==> config.mk <==
export PLATFORM = asap7
export DESIGN_NAME = alu_op_sequencer
export DESIGN_NICKNAME = d
export VERILOG_FILES = /design/src/rtl/alu_pkg.sv /design/src/rtl/alu_op_sequencer.sv
export SDC_FILE = /design/constraint.sdc
export NUM_CORES = 1
export LEC_CHECK = 0
export BUFFER_PORTS_ARGS = -buffer_cell BUFx2_ASAP7_75t_R
export CAP_MARGIN = 20
export CORE_MARGIN = 1
export CORE_UTILIZATION = 53
export CORNER = BC
export CTS_BUF_LIST = BUFx16f_ASAP7_75t_R
export CTS_CLUSTER_SIZE = 28
export DETAILED_ROUTE_END_ITERATION = 7
export GPL_ROUTABILITY_DRIVEN = 1
export PLACE_DENSITY = 0.87
export SLEW_MARGIN = 20
export SYNTH_ARGS = -nofsm -noshare
export SYNTH_HDL_FRONTEND = slang
export SYNTH_SLANG_ARGS = --single-unit
==> constraint.sdc <==
# times in ps, capacitances in fF
create_clock -name clk -period 270 [get_ports clk]
set_input_delay 0 -clock clk [delete_from_list [all_inputs] [get_ports clk]]
set_output_delay 0 -clock clk [all_outputs]
set_load 0.5 [all_outputs]
==> src/rtl/alu_pkg.sv <==
// Shared definitions for the ALU command sequencer: opcodes, FSM states,
// flag bit positions and the opcode legality rule.
package alu_pkg;

  localparam int DATA_W = 32;
  localparam int OP_W   = 6;
  localparam int TAG_W  = 4;
  localparam int FLAG_W = 4;

  localparam logic [OP_W-1:0] OP_PASS_A = 6'h00;
  localparam logic [OP_W-1:0] OP_PASS_B = 6'h01;
  localparam logic [OP_W-1:0] OP_AND    = 6'h02;
  localparam logic [OP_W-1:0] OP_OR     = 6'h03;
  localparam logic [OP_W-1:0] OP_XOR    = 6'h04;
  localparam logic [OP_W-1:0] OP_NOT_A  = 6'h05;
  localparam logic [OP_W-1:0] OP_ADD    = 6'h06;
  localparam logic [OP_W-1:0] OP_SUB    = 6'h07;
  localparam logic [OP_W-1:0] OP_SLL    = 6'h08;
  localparam logic [OP_W-1:0] OP_SRL    = 6'h09;
  localparam logic [OP_W-1:0] OP_SRA    = 6'h0A;
  localparam logic [OP_W-1:0] OP_SLT    = 6'h0B;
  localparam logic [OP_W-1:0] OP_SLTU   = 6'h0C;
  localparam logic [OP_W-1:0] OP_ADDU   = 6'h0D;
  localparam logic [OP_W-1:0] OP_LAST   = OP_ADDU;

  // rsp_flags is packed {Z,N,C,V}
  localparam int FLAG_Z = 3;
  localparam int FLAG_N = 2;
  localparam int FLAG_C = 1;
  localparam int FLAG_V = 0;

  typedef enum logic [1:0] {
    IDLE    = 2'd0,
    DRIVE   = 2'd1,
    CAPTURE = 2'd2,
    RESP    = 2'd3
  } state_t;

  function automatic logic op_is_legal(input logic [OP_W-1:0] op);
    return op <= OP_LAST;
  endfunction

endpackage

==> src/rtl/alu_op_sequencer.sv <==
// Accepts one ALU command at a time, holds the operands on the ALU for a
// settle window, captures result and flags, and returns a tagged response.
module alu_op_sequencer
  import alu_pkg::*;
#(
  parameter int SETTLE_CYCLES = 1
) (
  input  logic              clk,
  input  logic              rst_n,
  input  logic              cmd_valid,
  output logic              cmd_ready,
  input  logic [OP_W-1:0]   cmd_op,
  input  logic [DATA_W-1:0] cmd_a,
  input  logic [DATA_W-1:0] cmd_b,
  output logic [DATA_W-1:0] alu_a,
  output logic [DATA_W-1:0] alu_b,
  output logic [DATA_W-1:0] alu_op,
  input  logic [DATA_W-1:0] alu_res,
  input  logic              alu_z,
  input  logic              alu_n,
  input  logic              alu_c,
  input  logic              alu_v,
  output logic              rsp_valid,
  input  logic              rsp_ready,
  output logic [DATA_W-1:0] rsp_data,
  output logic [FLAG_W-1:0] rsp_flags,
  output logic              rsp_err,
  output logic [TAG_W-1:0]  rsp_tag,
  output state_t            state
);

  // Handshakes: a transfer happens on a rising edge where valid and ready are
  // both 1. cmd_ready is 1 only in IDLE, rsp_valid only in RESP, and the
  // response fields hold steady for as long as rsp_valid waits on rsp_ready.

  localparam logic [3:0] SETTLE_LAST = 4'(SETTLE_CYCLES - 1);

  logic [3:0]       settle_cnt;
  logic [TAG_W-1:0] tag_cnt;
  logic             accept;

  assign accept = cmd_valid && cmd_ready;

  always_ff @(posedge clk) begin
    if (!rst_n) begin
      state      <= IDLE;
      cmd_ready  <= 1'b0;
      rsp_valid  <= 1'b0;
      alu_a      <= '0;
      alu_b      <= '0;
      alu_op     <= '0;
      rsp_data   <= '0;
      rsp_flags  <= '0;
      rsp_err    <= 1'b0;
      rsp_tag    <= '0;
      tag_cnt    <= '0;
      settle_cnt <= '0;
    end else begin
      case (state)
        IDLE: begin
          cmd_ready <= 1'b1;
          if (accept) begin
            cmd_ready <= 1'b0;
            rsp_tag   <= tag_cnt;
            tag_cnt   <= tag_cnt + 4'd1;
            if (op_is_legal(cmd_op)) begin
              alu_a      <= cmd_a;
              alu_b      <= cmd_b;
              alu_op     <= 32'(cmd_op);
              settle_cnt <= '0;
              state      <= DRIVE;
            end else begin
              // Illegal opcodes never touch the ALU; answer straight away.
              rsp_data  <= '0;
              rsp_flags <= '0;
              rsp_err   <= 1'b1;
              rsp_valid <= 1'b1;
              state     <= RESP;
            end
          end
        end
        DRIVE: begin
          if (settle_cnt == SETTLE_LAST) begin
            state <= CAPTURE;
          end else begin
            settle_cnt <= settle_cnt + 4'd1;
          end
        end
        CAPTURE: begin
          rsp_data          <= alu_res;
          rsp_flags[FLAG_Z] <= alu_z;
          rsp_flags[FLAG_N] <= alu_n;
          rsp_flags[FLAG_C] <= alu_c;
          rsp_flags[FLAG_V] <= alu_v;
          rsp_err           <= 1'b0;
          rsp_valid         <= 1'b1;
          state             <= RESP;
        end
        RESP: begin
          if (rsp_ready) begin
            rsp_valid <= 1'b0;
            cmd_ready <= 1'b1;
            state     <= IDLE;
          end
        end
        default: state <= IDLE;
      endcase
    end
  end

endmodule

==> asap7_excerpts/config.mk <==
# Excerpt of asap7/config.mk
# The design's config.mk overrides what is set with ?=.
export DONT_USE_CELLS          = *x1p*_ASAP7* *xp*_ASAP7*
export DONT_USE_CELLS          += SDF* ICG*
export IO_PLACER_H             ?= M4
export IO_PLACER_V             ?= M5
export PLACE_DENSITY ?= 0.60
export MIN_ROUTING_LAYER       ?= M2
export MIN_CLK_ROUTING_LAYER   ?= M4
export MAX_ROUTING_LAYER       ?= M7
==> asap7_excerpts/tech.lef <==
# Excerpt of asap7/lef/asap7_tech_1x_201209.lef
LAYER M2
  TYPE ROUTING ;
  DIRECTION HORIZONTAL ;
  WIDTH 0.018 ;
  PITCH 0.045 0.036 ;
END M2
LAYER M3
  TYPE ROUTING ;
  DIRECTION VERTICAL ;
  PITCH 0.036 ;
  WIDTH 0.018 ;
END M3
LAYER M4
  TYPE ROUTING ;
  DIRECTION HORIZONTAL ;
  PITCH 0.048 ;
  WIDTH 0.024 ;
END M4
LAYER M5
  TYPE ROUTING ;
  DIRECTION VERTICAL ;
  PITCH 0.048 ;
  WIDTH 0.024 ;
END M5
LAYER M6
  TYPE ROUTING ;
  DIRECTION HORIZONTAL ;
  PITCH 0.064 ;
  WIDTH 0.032 ;
END M6
LAYER M7
  TYPE ROUTING ;
  DIRECTION VERTICAL ;
  PITCH 0.064 ;
  WIDTH 0.032 ;
  TYPE ROUTING ;
  DIRECTION VERTICAL ;
END M7
# Excerpt of asap7/lef/asap7sc7p5t_28_R_1x_220121a.lef
SITE asap7sc7p5t
  CLASS CORE ;
  SIZE 0.054 BY 0.270 ;
END asap7sc7p5t
==> asap7_excerpts/setRC.tcl <==
# Excerpt of asap7/setRC.tcl
# kohm/um and fF/um, for estimates until the routed wires are extracted.
set_layer_rc -layer M2 -resistance 4.62311E-02 -capacitance 1.84542E-01
set_layer_rc -layer M3 -resistance 3.63251E-02 -capacitance 1.53955E-01
set_layer_rc -layer M4 -resistance 2.03083E-02 -capacitance 1.89434E-01
set_layer_rc -layer M5 -resistance 1.93005E-02 -capacitance 1.71593E-01
set_layer_rc -layer M6 -resistance 1.18619E-02 -capacitance 1.76146E-01
set_layer_rc -layer M7 -resistance 1.25311E-02 -capacitance 1.47030E-01
set_wire_rc -signal -resistance 3.23151E-02 -capacitance 1.73323E-01
set_wire_rc -clock -resistance 5.13971E-02 -capacitance 1.44549E-01
==> asap7_excerpts/cells.lib <==
/* Excerpt of the cell library that the flow read, with its values unchanged. It holds, for a
   selection of cell families, the type with the most instances after synthesis of run 1. Some cells
   of the worst setup path after layout of run 1 are included. Delay tables are given for some arcs
   of that path, cut to the rows and columns near its slews and loads. Further tables are examples,
   with their first few index points only. Units and nominal conditions, the same in each file, are
   given once. Everything else is left out. */
/* asap7/lib/NLDM/asap7sc7p5t_INVBUF_RVT_FF_nldm_220122.lib.gz */
library (asap7sc7p5t_INVBUF_RVT_FF_nldm_211120) {
  delay_model : table_lookup;
  capacitive_load_unit (1,ff);
  leakage_power_unit : "1pW";
  time_unit : "1ps";
  voltage_unit : "1V";
  nom_temperature : 0;
  nom_voltage : 0.77;
  operating_conditions (PVT_0P77V_0C) {
    process : 1;
    temperature : 0;
    voltage : 0.77;
  }
  lu_table_template (delay_template_7x7_x1) {
    variable_1 : input_net_transition;
    variable_2 : total_output_net_capacitance;
  }
  cell (BUFx6f_ASAP7_75t_R) {
    area : 0.1458;
    pin (Y) {
      direction : output;
      function : "A";
      max_capacitance : 184.32;
      timing () {
        related_pin : "A";
        timing_sense : positive_unate;
        timing_type : combinational;
        cell_fall (delay_template_7x7_x1) {
          index_1 ("5, 10, 20, 40");
          index_2 ("46.08, 92.16");
          values ( \
            "30.1405, 48.369", \
            "31.841, 50.0699", \
            "34.9128, 53.1437", \
            "39.6808, 57.9089" \
          );
        }
      }
    }
    pin (A) {
      direction : input;
      capacitance : 1.33316;
      rise_capacitance : 1.33316;
      fall_capacitance : 1.32962;
    }
  }
  cell (INVx1_ASAP7_75t_R) {
    area : 0.04374;
    leakage_power () {
      value : 32.6162;
    }
    pin (Y) {
      direction : output;
      function : "!A";
      max_capacitance : 46.08;
    }
    pin (A) {
      direction : input;
      capacitance : 0.683716;
      rise_capacitance : 0.683678;
      fall_capacitance : 0.683716;
    }
  }
}
/* asap7/lib/NLDM/asap7sc7p5t_OA_RVT_FF_nldm_211120.lib.gz */
library (asap7sc7p5t_OA_RVT_FF_nldm_211120) {
  power_lut_template (power_template_7x7_x1) {
    variable_1 : input_transition_time;
    variable_2 : total_output_net_capacitance;
  }
  cell (OA211x2_ASAP7_75t_R) {
    area : 0.11664;
    leakage_power () {
      value : 109.87;
    }
    pin (Y) {
      direction : output;
      function : "(A1 * B * C) + (A2 * B * C)";
      max_capacitance : 92.16;
      internal_power () {
        related_pin : "C";
        when : "(!A1 * A2 * B)";
        rise_power (power_template_7x7_x1) {
          index_1 ("5, 10");
          index_2 ("1.44, 2.88");
          values ( \
            "0.241871, 0.248194", \
            "0.239628, 0.245737" \
          );
        }
      }
    }
    pin (A1) {
      direction : input;
      capacitance : 0.541166;
      rise_capacitance : 0.536639;
      fall_capacitance : 0.541166;
    }
    pin (A2) {
      direction : input;
      capacitance : 0.570419;
      rise_capacitance : 0.570067;
      fall_capacitance : 0.570419;
    }
    pin (B) {
      direction : input;
      capacitance : 0.437017;
      rise_capacitance : 0.437017;
      fall_capacitance : 0.430291;
    }
    pin (C) {
      direction : input;
      capacitance : 0.447261;
      rise_capacitance : 0.447261;
      fall_capacitance : 0.439142;
    }
  }
}
/* asap7/lib/NLDM/asap7sc7p5t_SIMPLE_RVT_FF_nldm_211120.lib.gz */
library (asap7sc7p5t_SIMPLE_RVT_FF_nldm_250407) {
  lu_table_template (delay_template_7x7) {
    variable_1 : input_net_transition;
    variable_2 : total_output_net_capacitance;
  }
  cell (NAND2x2_ASAP7_75t_R) {
    area : 0.1458;
    pin (Y) {
      direction : output;
      function : "(!A) + (!B)";
      max_capacitance : 92.16;
      timing () {
        related_pin : "A";
        timing_sense : negative_unate;
        timing_type : combinational;
        cell_fall (delay_template_7x7) {
          index_1 ("20, 40, 80");
          index_2 ("2.88, 5.76, 11.52");
          values ( \
            "9.50071, 12.9205, 19.0294", \
            "11.3247, 15.4334, 22.4071", \
            "13.1816, 18.6241, 27.1977" \
          );
        }
      }
    }
    pin (A) {
      direction : input;
      capacitance : 2.09909;
      rise_capacitance : 2.09909;
      fall_capacitance : 2.03619;
    }
    pin (B) {
      direction : input;
      capacitance : 2.22176;
      rise_capacitance : 2.21795;
      fall_capacitance : 2.22176;
    }
  }
  cell (OR5x2_ASAP7_75t_R) {
    area : 0.13122;
    pin (Y) {
      direction : output;
      function : "(A) + (B) + (C) + (D) + (E)";
      max_capacitance : 92.16;
      timing () {
        related_pin : "E";
        timing_sense : positive_unate;
        timing_type : combinational;
        cell_fall (delay_template_7x7) {
          index_1 ("10, 20");
          index_2 ("2.88, 5.76");
          values ( \
            "43.2119, 48.9314", \
            "44.6497, 50.3752" \
          );
        }
      }
    }
    pin (A) {
      direction : input;
      capacitance : 0.567263;
      rise_capacitance : 0.567263;
      fall_capacitance : 0.565762;
    }
    pin (B) {
      direction : input;
      capacitance : 0.522543;
      rise_capacitance : 0.511176;
      fall_capacitance : 0.522543;
    }
    pin (C) {
      direction : input;
      capacitance : 0.520554;
      rise_capacitance : 0.508496;
      fall_capacitance : 0.520554;
    }
    pin (D) {
      direction : input;
      capacitance : 0.52043;
      rise_capacitance : 0.507623;
      fall_capacitance : 0.52043;
    }
    pin (E) {
      direction : input;
      capacitance : 0.562403;
      rise_capacitance : 0.54886;
      fall_capacitance : 0.562403;
    }
  }
}
/* asap7/lib/NLDM/asap7sc7p5t_SEQ_RVT_FF_nldm_220123.lib */
library (asap7sc7p5t_SEQ_RVT_FF_nldm_220123) {
  lu_table_template (delay_template_7x7) {
    variable_1 : input_net_transition;
    variable_2 : total_output_net_capacitance;
  }
  power_lut_template (passive_power_template_7x1) {
    variable_1 : input_transition_time;
  }
  cell (DFFHQNx1_ASAP7_75t_R) {
    area : 0.2916;
    leakage_power () {
      value : 150.698;
    }
    pin (QN) {
      direction : output;
      function : "IQN";
      max_capacitance : 46.08;
      timing () {
        related_pin : "CLK";
        timing_sense : non_unate;
        timing_type : rising_edge;
        cell_rise (delay_template_7x7) {
          index_1 ("5, 10");
          index_2 ("5.76, 11.52");
          values ( \
            "51.6495, 67.6078", \
            "53.2093, 69.1807" \
          );
        }
      }
    }
    pin (CLK) {
      direction : input;
      capacitance : 0.52201;
      rise_capacitance : 0.517449;
      fall_capacitance : 0.52201;
      internal_power () {
        when : "(!D * !QN)";
        fall_power (passive_power_template_7x1) {
          index_1 ("5, 10");
          values ( \
            "0.729938, 0.724046" \
          );
        }
      }
    }
    pin (D) {
      direction : input;
      capacitance : 0.62135;
      rise_capacitance : 0.62135;
      fall_capacitance : 0.619256;
    }
    ff (IQN,IQNN) {
      clocked_on : "CLK";
      next_state : "!D";
    }
  }
}
After elaboration in Yosys (flattened, before gate mapping). Cells that the tools add are included.

Reduce and logical (&&, ||, !) cells: 14. Equality and inequality tests: 9. $add $sub $neg: 2. $lt $le $gt $ge: 1. Muxes and demuxes: 23.

Operator list (number): $mux 32 (2); $pmux 32 s2 (1); $mux 4 (5); $pmux 4 s2 (2); $ne 2x2->1 const B (6); $reduce_and 3->1 (3); $add 4x1->4 const B (2); $mux 2 (4); $pmux 2 s4 (1); $reduce_and 4->1 (2); $le 6x4->1 const B (1); $reduce_bool 2->1 (3); $mux 1 (5); $eq 2x2->1 const B (2); $logic_not 4->1 (1); $pmux 1 s2 (2); $reduce_and 2->1 (2); $pmux 1 s3 (1); $reduce_bool 3->1 (1); $eq 2x1->1 const B (1); $logic_not 2->1 (1); $logic_and 1x1->1 (1).

Bits of input ports: 110. Register bits after elaboration: 123. Output and inout bits: 141.

Depth between registers and ports, before layout. Gate-level depths: netlist of run 1.

Word-level depth: 4. Mapped depth: 7. Mapped depth without buffers: 4.

Worst setup path before layout of run 1. OpenSTA, ideal clock, no wires.

Path type: register to register. Start point: register state[1]. End point: register alu_a[20]. Arrival time: 168.0 ps. Setup slack: 86.8 ps. Cell stages (with the launch flop): 8. Data required time: 254.8 ps. Setup time: 15.2 ps. Cell sequence: DFFHQNx1 BUFx6f NAND2x2 OR5x1 BUFx6f BUFx12f NAND2x1 OA211x2.

Cells in the longest elaborated chain, start to end: 2.

Ends and longest elaborated chain: start: declaration (line alu_op_sequencer.sv:29) `output state_t state`; start signal: assignment (line alu_op_sequencer.sv:46) `state <= IDLE;`; start signal: assignment (line alu_op_sequencer.sv:71) `state <= DRIVE;`; start signal: assignment (line alu_op_sequencer.sv:78) `state <= RESP;`; $logic_not 2->1 (line alu_op_sequencer.sv:59) `case (state)`; $reduce_and 3->1 (no source line); end signal: assignment (line alu_op_sequencer.sv:67) `alu_a <= cmd_a;`; end: declaration (line alu_op_sequencer.sv:15) `output logic [DATA_W-1:0] alu_a,`.

No other way between the ends. A chain may end at the register's enable or synchronous reset.

Worst setup path after layout of run 1.
Start point: register state[1]. End point: register alu_b[19].

Cells in the longest elaborated chain, start to end: 2.

Ends and longest elaborated chain: $logic_not 2->1 (line alu_op_sequencer.sv:59); $reduce_and 3->1 (no source line); end signal: assignment (line alu_op_sequencer.sv:68) `alu_b <= cmd_b;`; end: declaration (line alu_op_sequencer.sv:16) `output logic [DATA_W-1:0] alu_b,`.

No other way between the ends.

The excerpt's cells in the synthesized netlist of run 1.
Cells by type: DFFHQNx1 (number 123, total area 35.867 um^2); INVx1 (number 121, total area 5.293 um^2); OA211x2 (number 76, total area 8.865 um^2); BUFx6f (number 2, total area 0.292 um^2); NAND2x2 (number 1, total area 0.146 um^2); other types (22) (number 227, total area 21.826 um^2); all cells (number 550, total area 72.288 um^2).

Cell delays on the worst setup path of the routed design of run 1. Loads are pin plus wire capacitance. Wire resistance can move a delay away from a plain table lookup.

Path type: register to register. Clock arrival at the launching flip-flop: 45.4 ps.

Arcs: DFFHQNx1 (arc CLK -> QN, edge in and out rise -> rise, wire delay to the input 0.0 ps, input transition 8.2 ps, fanout 10, output load 10.08 fF, cell delay 64.2 ps, output arrival 109.6 ps); NAND2x2 (arc A -> Y, edge in and out rise -> fall, wire delay to the input 0.8 ps, input transition 69.5 ps, fanout 4, output load 2.90 fF, cell delay 12.7 ps, output arrival 123.1 ps); OR5x2 (arc E -> Y, edge in and out fall -> fall, wire delay to the input 0.2 ps, input transition 17.1 ps, fanout 3, output load 2.98 fF, cell delay 44.3 ps, output arrival 167.6 ps); BUFx6f (arc A -> Y, edge in and out fall -> fall, wire delay to the input 0.3 ps, input transition 18.3 ps, fanout 68, output load 64.44 fF, cell delay 22.1 ps, output arrival 190.1 ps); NAND2x1 (arc B -> Y, edge in and out fall -> rise, wire delay to the input 42.1 ps, input transition 138.4 ps, fanout 1, output load 1.17 fF, cell delay 27.4 ps, output arrival 259.6 ps); OA211x2 (arc B -> Y, edge in and out rise -> rise, wire delay to the input 0.2 ps, input transition 30.5 ps, fanout 1, output load 0.64 fF, cell delay 23.3 ps, output arrival 283.0 ps); BUFx2 (arc A -> Y, edge in and out rise -> rise, wire delay to the input 0.0 ps, input transition 11.1 ps, fanout 1, output load 0.85 fF, cell delay 13.7 ps, output arrival 296.8 ps).

Arrival time: 296.8 ps. Data required time: 304.0 ps. Setup slack: 7.2 ps.

==> flow_metrics.tcl, run 1 <==
set metrics [dict create \
    min_period_ps 263 \
    drive_gt1_share_pct 61.3 \
    synthCells 550 \
    dp_hpwl_um 1200 \
    reg2reg_slack_ps 7 \
    cts_buffer_depth 2 \
    drv_cap 0 \
    synth_top_area_share_pct 49.6 \
    drc 0 \
    fin_nets 1179 \
    synth_cell_types 27 \
    grt_pass1_wl_um 3030 \
    start_util_pct 54.9 \
    gp_congestion 0.568 \
    fin_area_um2 116 \
    drt-m2-wl_um 696 \
    cts-buffers-inserted 17 \
    grtUsageTotal_pct 12.9 \
    cp_cell_sequence "NAND2x2 > OR5x2 > BUFx6f > NAND2x1 > OA211x2 > BUFx2" \
    crit_cells 6 \
    layout_commonest_cell "BUFx2" \
    grt_max_degree 89 \
    worst_slew_pin_slew_ps 144 \
    r2r_start "state[1]" \
    place_area_um2 87.1 \
    wl_um 2380 \
    initialDrtViolationCount 188 \
    p_per_area_nw_per_um2 17900 \
    crit_arrival_ps 297 \
    path_class "reg -> reg" \
    grt_pass1_vias 6460 \
    die_area_um2 187 \
    power_leakage_uw 0.0759 \
    gr-total-overflow 0 \
    setup_violations 0 \
    async_flop_share_pct 0 \
    worstPathRequired_ps 304 \
    critPathTopFamily "simple AND/OR/NAND/NOR gates" \
    antenna_left 0 \
    cp-endpoint "alu_b[19]" \
    peakVddDrop_mv 9.60 \
    drv_slew 0 \
    clkLatencyLatePin_ps 45 \
    synthFlopType "DFFHQNx1" \
    ys_seq_elements 123 \
    fmax_ghz 3.81 \
    holdWs_ps 2.39 \
    cp_max_fo 68 \
    synthTopCellsByArea "DFFHQNx1 50%, OA211x2 12%, NAND2x1 8.8%" \
    ctsResizeCount 0 \
    syn_area_um2 72.3 \
    tns_ps 0 \
    die_h_um 13.7 \
    outcome "finished clean" \
    io_pins 251 \
    yosysWarningCount 1 \
    start_kind "flop" \
    finalHoldViolCount 0 \
    synth.avg_cell_area_um2 0.131 \
    period_share_pct 97.3 \
    utilization_pct 88.2 \
    antennaDiodeCount 0 \
    drtPass1Iterations 4 \
    clock_sinks 123 \
    slew-limit-headroom_pct 55.0 \
    hold_path_class "in -> reg" \
    fin_cells 1166 \
    yosysSeqAreaShare_pct 49.6 \
    r2r-end "alu_b[19]" \
    dieWidth_um 13.7 \
    cts_setup_buffers 0 \
    dp.cells 826 \
    io_buffers 224 \
    crit_buf_inv 2 \
    critPathLaunch "state[1]" \
    area_growth_syn_to_layout_pct 60.7 \
    fp-row-count 42 \
    wire_per_inst_um 2.04 \
    mostFrequentLayoutCells "532 x BUFx2, 126 x INVx1, 123 x DFFHQNx1" \
    rsz0062_at_grt "false" \
    viasPerCell 6.42 \
    cts_root_buf "BUFx16f" \
    core_um2 132 \
    vias 7482 \
    crit_path_max_incr_delay_ps 64 \
    cp-end-kind "flop" \
    ff2ff_path_depth 6 \
    clock_skew_ps 5.64 \
    wl_m4_um 365 \
    clk_pin_slew_ps 8 \
    tritoncts "done" \
    yosys.area.top_type "DFFHQNx1" \
    m3WireLength_um 1200 \
    slowest_stage "DFFHQNx1" \
    htree_levels 4 \
]
## flip-flops by register name (all words and copies together) (netlist names)
signal      count
alu_a          32
alu_b          32
alu_op          6
cmd_ready       1
rsp_data       32
rsp_err         1
rsp_flags       4
rsp_tag         4
rsp_valid       1
settle_cnt      4
state           2
tag_cnt         4
## routing by layer
layer	share of wire (%)	up-vias	track usage (%)
M2	29	3810	24.1
M5	4.7	0	4.77
M3	51	721	25.9
M6	0	0	0
M1	-	2810	-
M4	15	141	8.97
M7	0	-	0
## cell families (layout without fill, tap and decap cells)
logic type      count (synthesis)  in the layout  synth area share (%)
simple gates                  109            109                  13.5
other cells                     1             26                0.0605
xor+xnor                        2              2                 0.444
buf+inv                       186            693                  15.5
compound gates                129            129                  20.8
flops                         123            123                  49.6
## tightest hold or removal path: stages
cell,delay [ps]
BUFx2,11
BUFx2,15
AO21x1,18
AND3x1,13
## worst min path at each step
stage	from	end	slack (ps)	depth (start not counted)
final	cmd_valid	state[0]	2	4
after global routing	cmd_a[21]	alu_a[21]	0.9	4
after CTS	cmd_b[2]	alu_b[2]	-25	2
after detailed placement	alu_res[23]	rsp_data[23]	15	2
after global placement	alu_res[9]	rsp_data[9]	14	2
after floorplan	alu_res[0]	rsp_data[0]	3	1
## stage by stage
step                worst slack, ps  total power, µW
detailed placement             43.2             1030
floorplan                      86.8              956
global route                   16.5             2110
CTS                            33.6             2020
global placement               48.0             1020
finish                         7.20             2070
## repair_timing
| item | 4_1_cts | 5_1_grt |
|---|---|---|
| hold buffers | 174 | 134 |
| hold endpoints to repair | 107 | 49 |
| setup endpoints to repair | 0 | 0 |
## synthesized netlist by cell type, types with 5 or more instances
cell and n:
BUFx12f 5, AND2x2 7, BUFx2 49, NAND2x1 73, BUFx3 8, OA211x2 76
AND3x1 10, INVx1 121, AO32x1 39, DFFHQNx1 123, OR3x1 8
## area by class of cell
class / count / area (µm²)
fill: 403 / 15.5
inverter: 122 / 5.35
multi-input combinational: 240 / 25.2
clock buffer: 18 / 5.77
clock inverter: 14 / 0.787
sequential: 123 / 35.9
tie: 26 / 1.14
tap: 84 / 2.45
timing repair buffer: 539 / 39.6
## power breakdown
| part | total (µW) | switching (µW) | internal (µW) |
|---|---|---|---|
| registers | 784 | 26.1 | 758 |
| clock network | 951 | 330 | 621 |
| logic | 339 | 142 | 197 |
| total | 2070 | 497 | 1580 |
Note: power is estimated with default switching activity, not from simulation.
==> run 2: changes to the inputs <==
ABC_AREA = 1   (was unset)
CORE_UTILIZATION = 57   (was 53)
CTS_BUF_LIST = BUFx8_ASAP7_75t_R   (was BUFx16f_ASAP7_75t_R)
PLACE_DENSITY = 0.9   (was 0.87)
==> flow_metrics.tcl, run 2 <==
set metrics [dict create \
    drv_cap 0 \
    power_switching_uw 810 \
    area_growth_syn_to_layout_pct 48.9 \
    dieWidth_um 14.5 \
    layout_commonest_cell "BUFx2" \
    slew-limit-headroom_pct 64.0 \
    violations "negative hold slack" \
    internal_power_uw 1520 \
    yosys.area.top_type "DFFHQNx1" \
    start_util_pct 57.6 \
    p_per_area_nw_per_um2 17500 \
    wl_um 2770 \
    tns_ps 0 \
    io_pins 251 \
    fin_nets 1366 \
    fp-row-count 46 \
    synthAdderAreaFrac_pct 0 \
    crit_arrival_ps 304 \
    period_share_pct 97.9 \
    hold_path_class "in -> reg" \
    clk_pin_slew_ps 12 \
    yosysWarningCount 1 \
    grt_pass1_wl_um 3800 \
    antenna_left 0 \
    power_leakage_uw 0.0830 \
    dp_hpwl_um 1340 \
    viasPerCell 6.20 \
    async_flop_share_pct 0 \
    cts_buffer_depth 2 \
    grtUsageTotal_pct 14.3 \
    clockPowerShare_pct 27.1 \
    synthXorXnorAreaFrac_pct 0 \
    die_h_um 14.5 \
    ys_top_cells_by_count "130 x INVx1, 123 x DFFHQNx1, 92 x NOR2x1" \
    synth.avg_cell_area_um2 0.124 \
    htree_levels 4 \
    drv_slew 0 \
    switching_share_pct 34.7 \
    clock_sinks 123 \
    seq_power_share_pct 38.0 \
    holdWs_ps -0.661 \
    syn_area_um2 89.3 \
    cts_root_buf "BUFx8" \
    io_buffers 224 \
    synth_comb_area_leader "simple AND/OR/NAND/NOR gates" \
    drtPass1Iterations 4 \
    synthFlopType "DFFHQNx1" \
    grt_max_degree 47 \
    place_area_um2 105 \
    synthTopCellsByArea "DFFHQNx1 40%, NOR2x2 9.3%, NOR2x1 9.0%" \
    synth_top_area_share_pct 40.2 \
    hold_depth 6 \
    gr-total-overflow 0 \
    dp.cells 1009 \
    drive_gt1_share_pct 52.6 \
    clock_skew_ps 3.15 \
    die_area_um2 211 \
    fin_cells 1361 \
    cts-buffers-inserted 17 \
    worstPathRequired_ps 310 \
    wire_per_inst_um 2.03 \
    grt_pass1_vias 7769 \
    cts_setup_buffers 0 \
    start_kind "flop" \
    post-synth-top-count-cell "INVx1" \
    tritoncts "done" \
    worst_slew_pin_slew_ps 115 \
    synthCells 719 \
    fin_area_um2 133 \
    yosys.area_share.simple_pct 25.8 \
    cp-end-kind "flop" \
    antennaDiodeCount 0 \
    path_class "reg -> reg" \
    ff2ff_path_depth 10 \
    setup_violations 0 \
    fmax_ghz 3.78 \
    cp_max_fo 23 \
    top_regs "alu_a: 32 flops, alu_b: 32 flops, rsp_data: 32 flops" \
    min_period_ps 264 \
    initialDrtViolationCount 114 \
    combPwrFrac_pct 34.8 \
    ys_seq_elements 123 \
    vias 8445 \
    drc 0 \
    synth-compound-area-share_pct 20.9 \
    outcome "finished, violations left" \
    finalHoldViolCount 2 \
    peakVddDrop_mv 6.91 \
    mostFrequentLayoutCells "544 x BUFx2, 130 x INVx1, 122 x DFFHQNx1" \
    core_um2 155 \
    yosysSeqAreaShare_pct 40.2 \
    clkLatencyLatePin_ps 47 \
    synth_cell_types 25 \
    gp_congestion 0.566 \
]
run 2: cell types whose count changed in the layout (fill, tap and decap cells not counted), moves of 12 or more:
| cell | delta |
|---|---|
| AOI21x1 | +46 |
| BUFx2 | +12 |
| NOR2x2 | +57 |
| BUFx16f | -18 |
| BUFx8 | +19 |
| OA211x2 | -76 |
| AO21x1 | +68 |
| NOR2x1 | +92 |
| NAND2x1 | -19 |
| AO32x1 | -39 |
| OAI21x1 | +46 |
run 2: routing by layer:
metal / GRT usage, % / wire [µm] / vias up
M7: 0 / 6 / -
M6: 0 / 0 / 2
M5: 6.71 / 182 / 2
M4: 6.73 / 335 / 192
M3: 30.7 / 1470 / 703
M2: 25.2 / 769 / 4337
M1: - / - / 3209
run 2: critical path, cell delays in order, from the launching register on:
cell      delay (ps)
DFFHQNx2          54
NAND2x2           25
INVx3             12
NAND2x2           21
NOR2x2            20
INVx4             25
BUFx6f            31
NOR2x1            11
BUFx2             16
NOR2x1             8
BUFx2             13
run 2: power by group through the flow:
| stage | Clock [µW] | Combinational, µW | Sequential [µW] |
|---|---|---|---|
| 3_5_place_dp | 0 | 661 | 905 |
| 5_1_grt | 651 | 845 | 891 |
| 2_1_floorplan | 0 | 513 | 897 |
| 6_report | 632 | 813 | 887 |
| 3_3_place_gp | 0 | 654 | 904 |
| 4_1_cts | 624 | 729 | 884 |
run 2: cells by family after synthesis:
group | Yosys count
AO/OA/AOI/OAI | 178
buffers and inverters | 197
flip-flops | 123
other | 1
AND/OR/NAND/NOR | 220
run 2: area by class of cell:
| class | instances | area, µm² |
|---|---|---|
| Tap cell | 92 | 2.68 |
| Tie cell | 26 | 1.14 |
| Multi-Input combinational cell | 398 | 41.7 |
| Sequential cell | 123 | 35.9 |
| Inverter | 132 | 5.88 |
| Fill cell | 500 | 21.9 |
| Clock inverter | 13 | 0.919 |
| Timing Repair Buffer | 558 | 41.5 |
| Clock buffer | 19 | 3.32 |
run 2: metrics by stage:
step	power [µW]	setup WS (ps)	utilization, %
after detailed placement	1570	33.3	68.0
after global placement	1560	37.1	68.0
after global routing	2390	-0.982	85.8
final	2330	5.75	85.8
after CTS	2240	18.6	80.6
after floorplan	1410	67.1	-
run 2: repair_timing:
action                     in CTS  in global routing
gates resized for setup         0                  1
hold endpoints to repair      122                 49
setup endpoints to repair       0                  2
hold buffers                  209                111
run 2: path summary, 6_finish.rpt:
| check | start | to | slack [ps] |
|---|---|---|---|
| worst min register to register | rsp_valid | rsp_valid | 36 |
| worst min-delay path | cmd_op[4] | settle_cnt[0] | -0.7 |
| worst max-delay path | state[1] | alu_a[2] | 6 |
| worst max register to register | state[1] | alu_a[2] | 6 |
==> run 3: changes to the inputs <==
SETUP_SLACK_MARGIN = 30.0   (was unset)
==> flow_metrics.tcl, run 3 (synthesis results as in run 2) <==
set metrics [dict create \
    die_area_um2 211 \
    min_period_ps 232 \
    grt_util_m2_pct 24.4 \
    htree_levels 4 \
    holdWs_ps -0.355 \
    hold_path_class "in -> reg" \
    r2r-end "alu_b[23]" \
    antennaDiodeCount 0 \
    hp-start "cmd_op[4]" \
    fmax_ghz 4.30 \
    reg2reg_slack_ps 38 \
    tritoncts "done" \
    clock_skew_ps 2.86 \
    antenna_left 0 \
    grt_max_degree 47 \
    gr-usage-m3_pct 30.6 \
    crit_arrival_ps 272 \
    dieWidth_um 14.5 \
    gr-total-overflow 0 \
    seq_power_share_pct 37.7 \
    setup_violations 0 \
    fp-row-count 46 \
    place_area_um2 105 \
    clockPowerShare_pct 27.0 \
    cp-end-kind "flop" \
    internal_power_uw 1540 \
    period_share_pct 86.1 \
    tns_ps 0 \
    wl_um 2840 \
    grt_pass1_wl_um 3690 \
    violations "negative hold slack" \
    r2r_start "state[0]" \
    start_util_pct 57.6 \
    rsz0062_at_grt "false" \
    start_kind "flop" \
    path_class "reg -> reg" \
    power_switching_uw 819 \
    top_regs "alu_a: 32 flops, alu_b: 32 flops, rsp_data: 32 flops" \
    fin_nets 1366 \
    slew-limit-headroom_pct 67.0 \
    clkLatencyLatePin_ps 47 \
    io_pins 251 \
    clk_pin_slew_ps 11 \
    io_buffers 224 \
    switching_share_pct 34.8 \
    finalHoldViolCount 1 \
    drc 0 \
    grt_busiest_layer "M3" \
    die_h_um 14.5 \
    drv_cap 0 \
    combPwrFrac_pct 35.3 \
    peakVddDrop_mv 6.84 \
    drtPass1Iterations 6 \
    critPathLaunch "state[0]" \
    worstPathRequired_ps 310 \
    initialDrtViolationCount 125 \
    drv_slew 0 \
    m4_usage_pct 6.51 \
    drive_gt1_share_pct 52.6 \
    cts_root_buf "BUFx8" \
    layout_commonest_cell "BUFx2" \
    area_growth_syn_to_layout_pct 49.0 \
    ff2ff_path_depth 9 \
    mostFrequentLayoutCells "542 x BUFx2, 130 x INVx1, 122 x DFFHQNx1" \
    grtUsageTotal_pct 13.8 \
    fin_area_um2 133 \
    grt_pass1_vias 7691 \
    gp_congestion 0.566 \
    core_um2 155 \
    min_to "settle_cnt[0]" \
    clock_sinks 123 \
    viasPerCell 6.27 \
    wire_per_inst_um 2.08 \
    outcome "finished, violations left" \
    dp_hpwl_um 1340 \
    vias 8538 \
    worst_slew_pin_slew_ps 106 \
    hold_depth 6 \
    cts_buffer_depth 2 \
    cp_max_fo 22 \
    cts-buffers-inserted 17 \
    power_leakage_uw 0.0817 \
    p_per_area_nw_per_um2 17700 \
]
==> run 3: cell count changes in the layout (fill, tap and decap cells not counted) <==
cell   previous run  this run
INVx5             1         2
BUFx3             4         6
INVx4             3         2
BUFx2           544       542
==> run 3: stage by stage <==
| step | power, µW | worst slack [ps] | hold WS, ps | instances | utilization (%) |
|---|---|---|---|---|---|
| after floorplan | 1410 | 67.1 | 3.53 | 744 | - |
| after global placement | 1560 | 37.1 | 16.8 | 1009 | 68.0 |
| after detailed placement | 1570 | 33.3 | 17.1 | 1009 | 68.0 |
| after CTS | 2260 | 35.2 | -30.8 | 1250 | 80.6 |
| after global routing | 2410 | 32.5 | 0.576 | 1361 | 85.9 |
| final | 2350 | 37.6 | -0.355 | 1361 | 85.9 |
==> run 3: final cells by class <==
type	instances	area, µm²
clock buffers	19	3.32
clock inverters	13	0.919
fillers	507	21.9
inverters	132	5.89
multi-input cells	398	41.7
flip-flops and latches	123	35.9
well taps	92	2.68
tie cells	26	1.14
repair buffers	558	41.5
==> run 3: worst max path at each step <==
stage	end	slack, ps
global route	alu_b[23]	33
CTS	alu_a[15]	35
detailed placement	alu_a[15]	33
finish	alu_b[23]	38
global placement	alu_a[15]	37
floorplan	alu_op[4]	67
==> run 3: worst max-delay path, cell delays in order, from the launching register on <==
cell      delay [ps]
DFFHQNx1          51
NAND2x2           21
INVx3             10
NAND2x2           21
NOR2x2            22
INVx5             24
BUFx3             31
NOR2x2            12
NOR2x2             8
BUFx2             14
==> run 3: timing repair <==
action                                  4_1_cts  5_1_grt
setup buffers                                 0        2
endpoints found under the setup margin        0       55
resized for setup                             0        2
hold buffers                                209      109
endpoints found under the hold margin       122       88
==> run 3: metal layers <==
metal	up-vias	share of wire, %	routed length, µm
M1	3209	-	-
M2	4396	27	763
M3	722	55	1550
M4	211	12	339
M5	0	6.4	181
M6	0	0	0
M7	-	0	0
==> run 3: power by group through the flow <==
| stage | Sequential, µW | Combinational (µW) | Clock (µW) |
|---|---|---|---|
| finish | 888 | 832 | 636 |
| global route | 891 | 864 | 651 |
| CTS | 884 | 749 | 624 |
| detailed placement | 905 | 661 | 0 |
| global placement | 904 | 654 | 0 |
| floorplan | 897 | 513 | 0 |
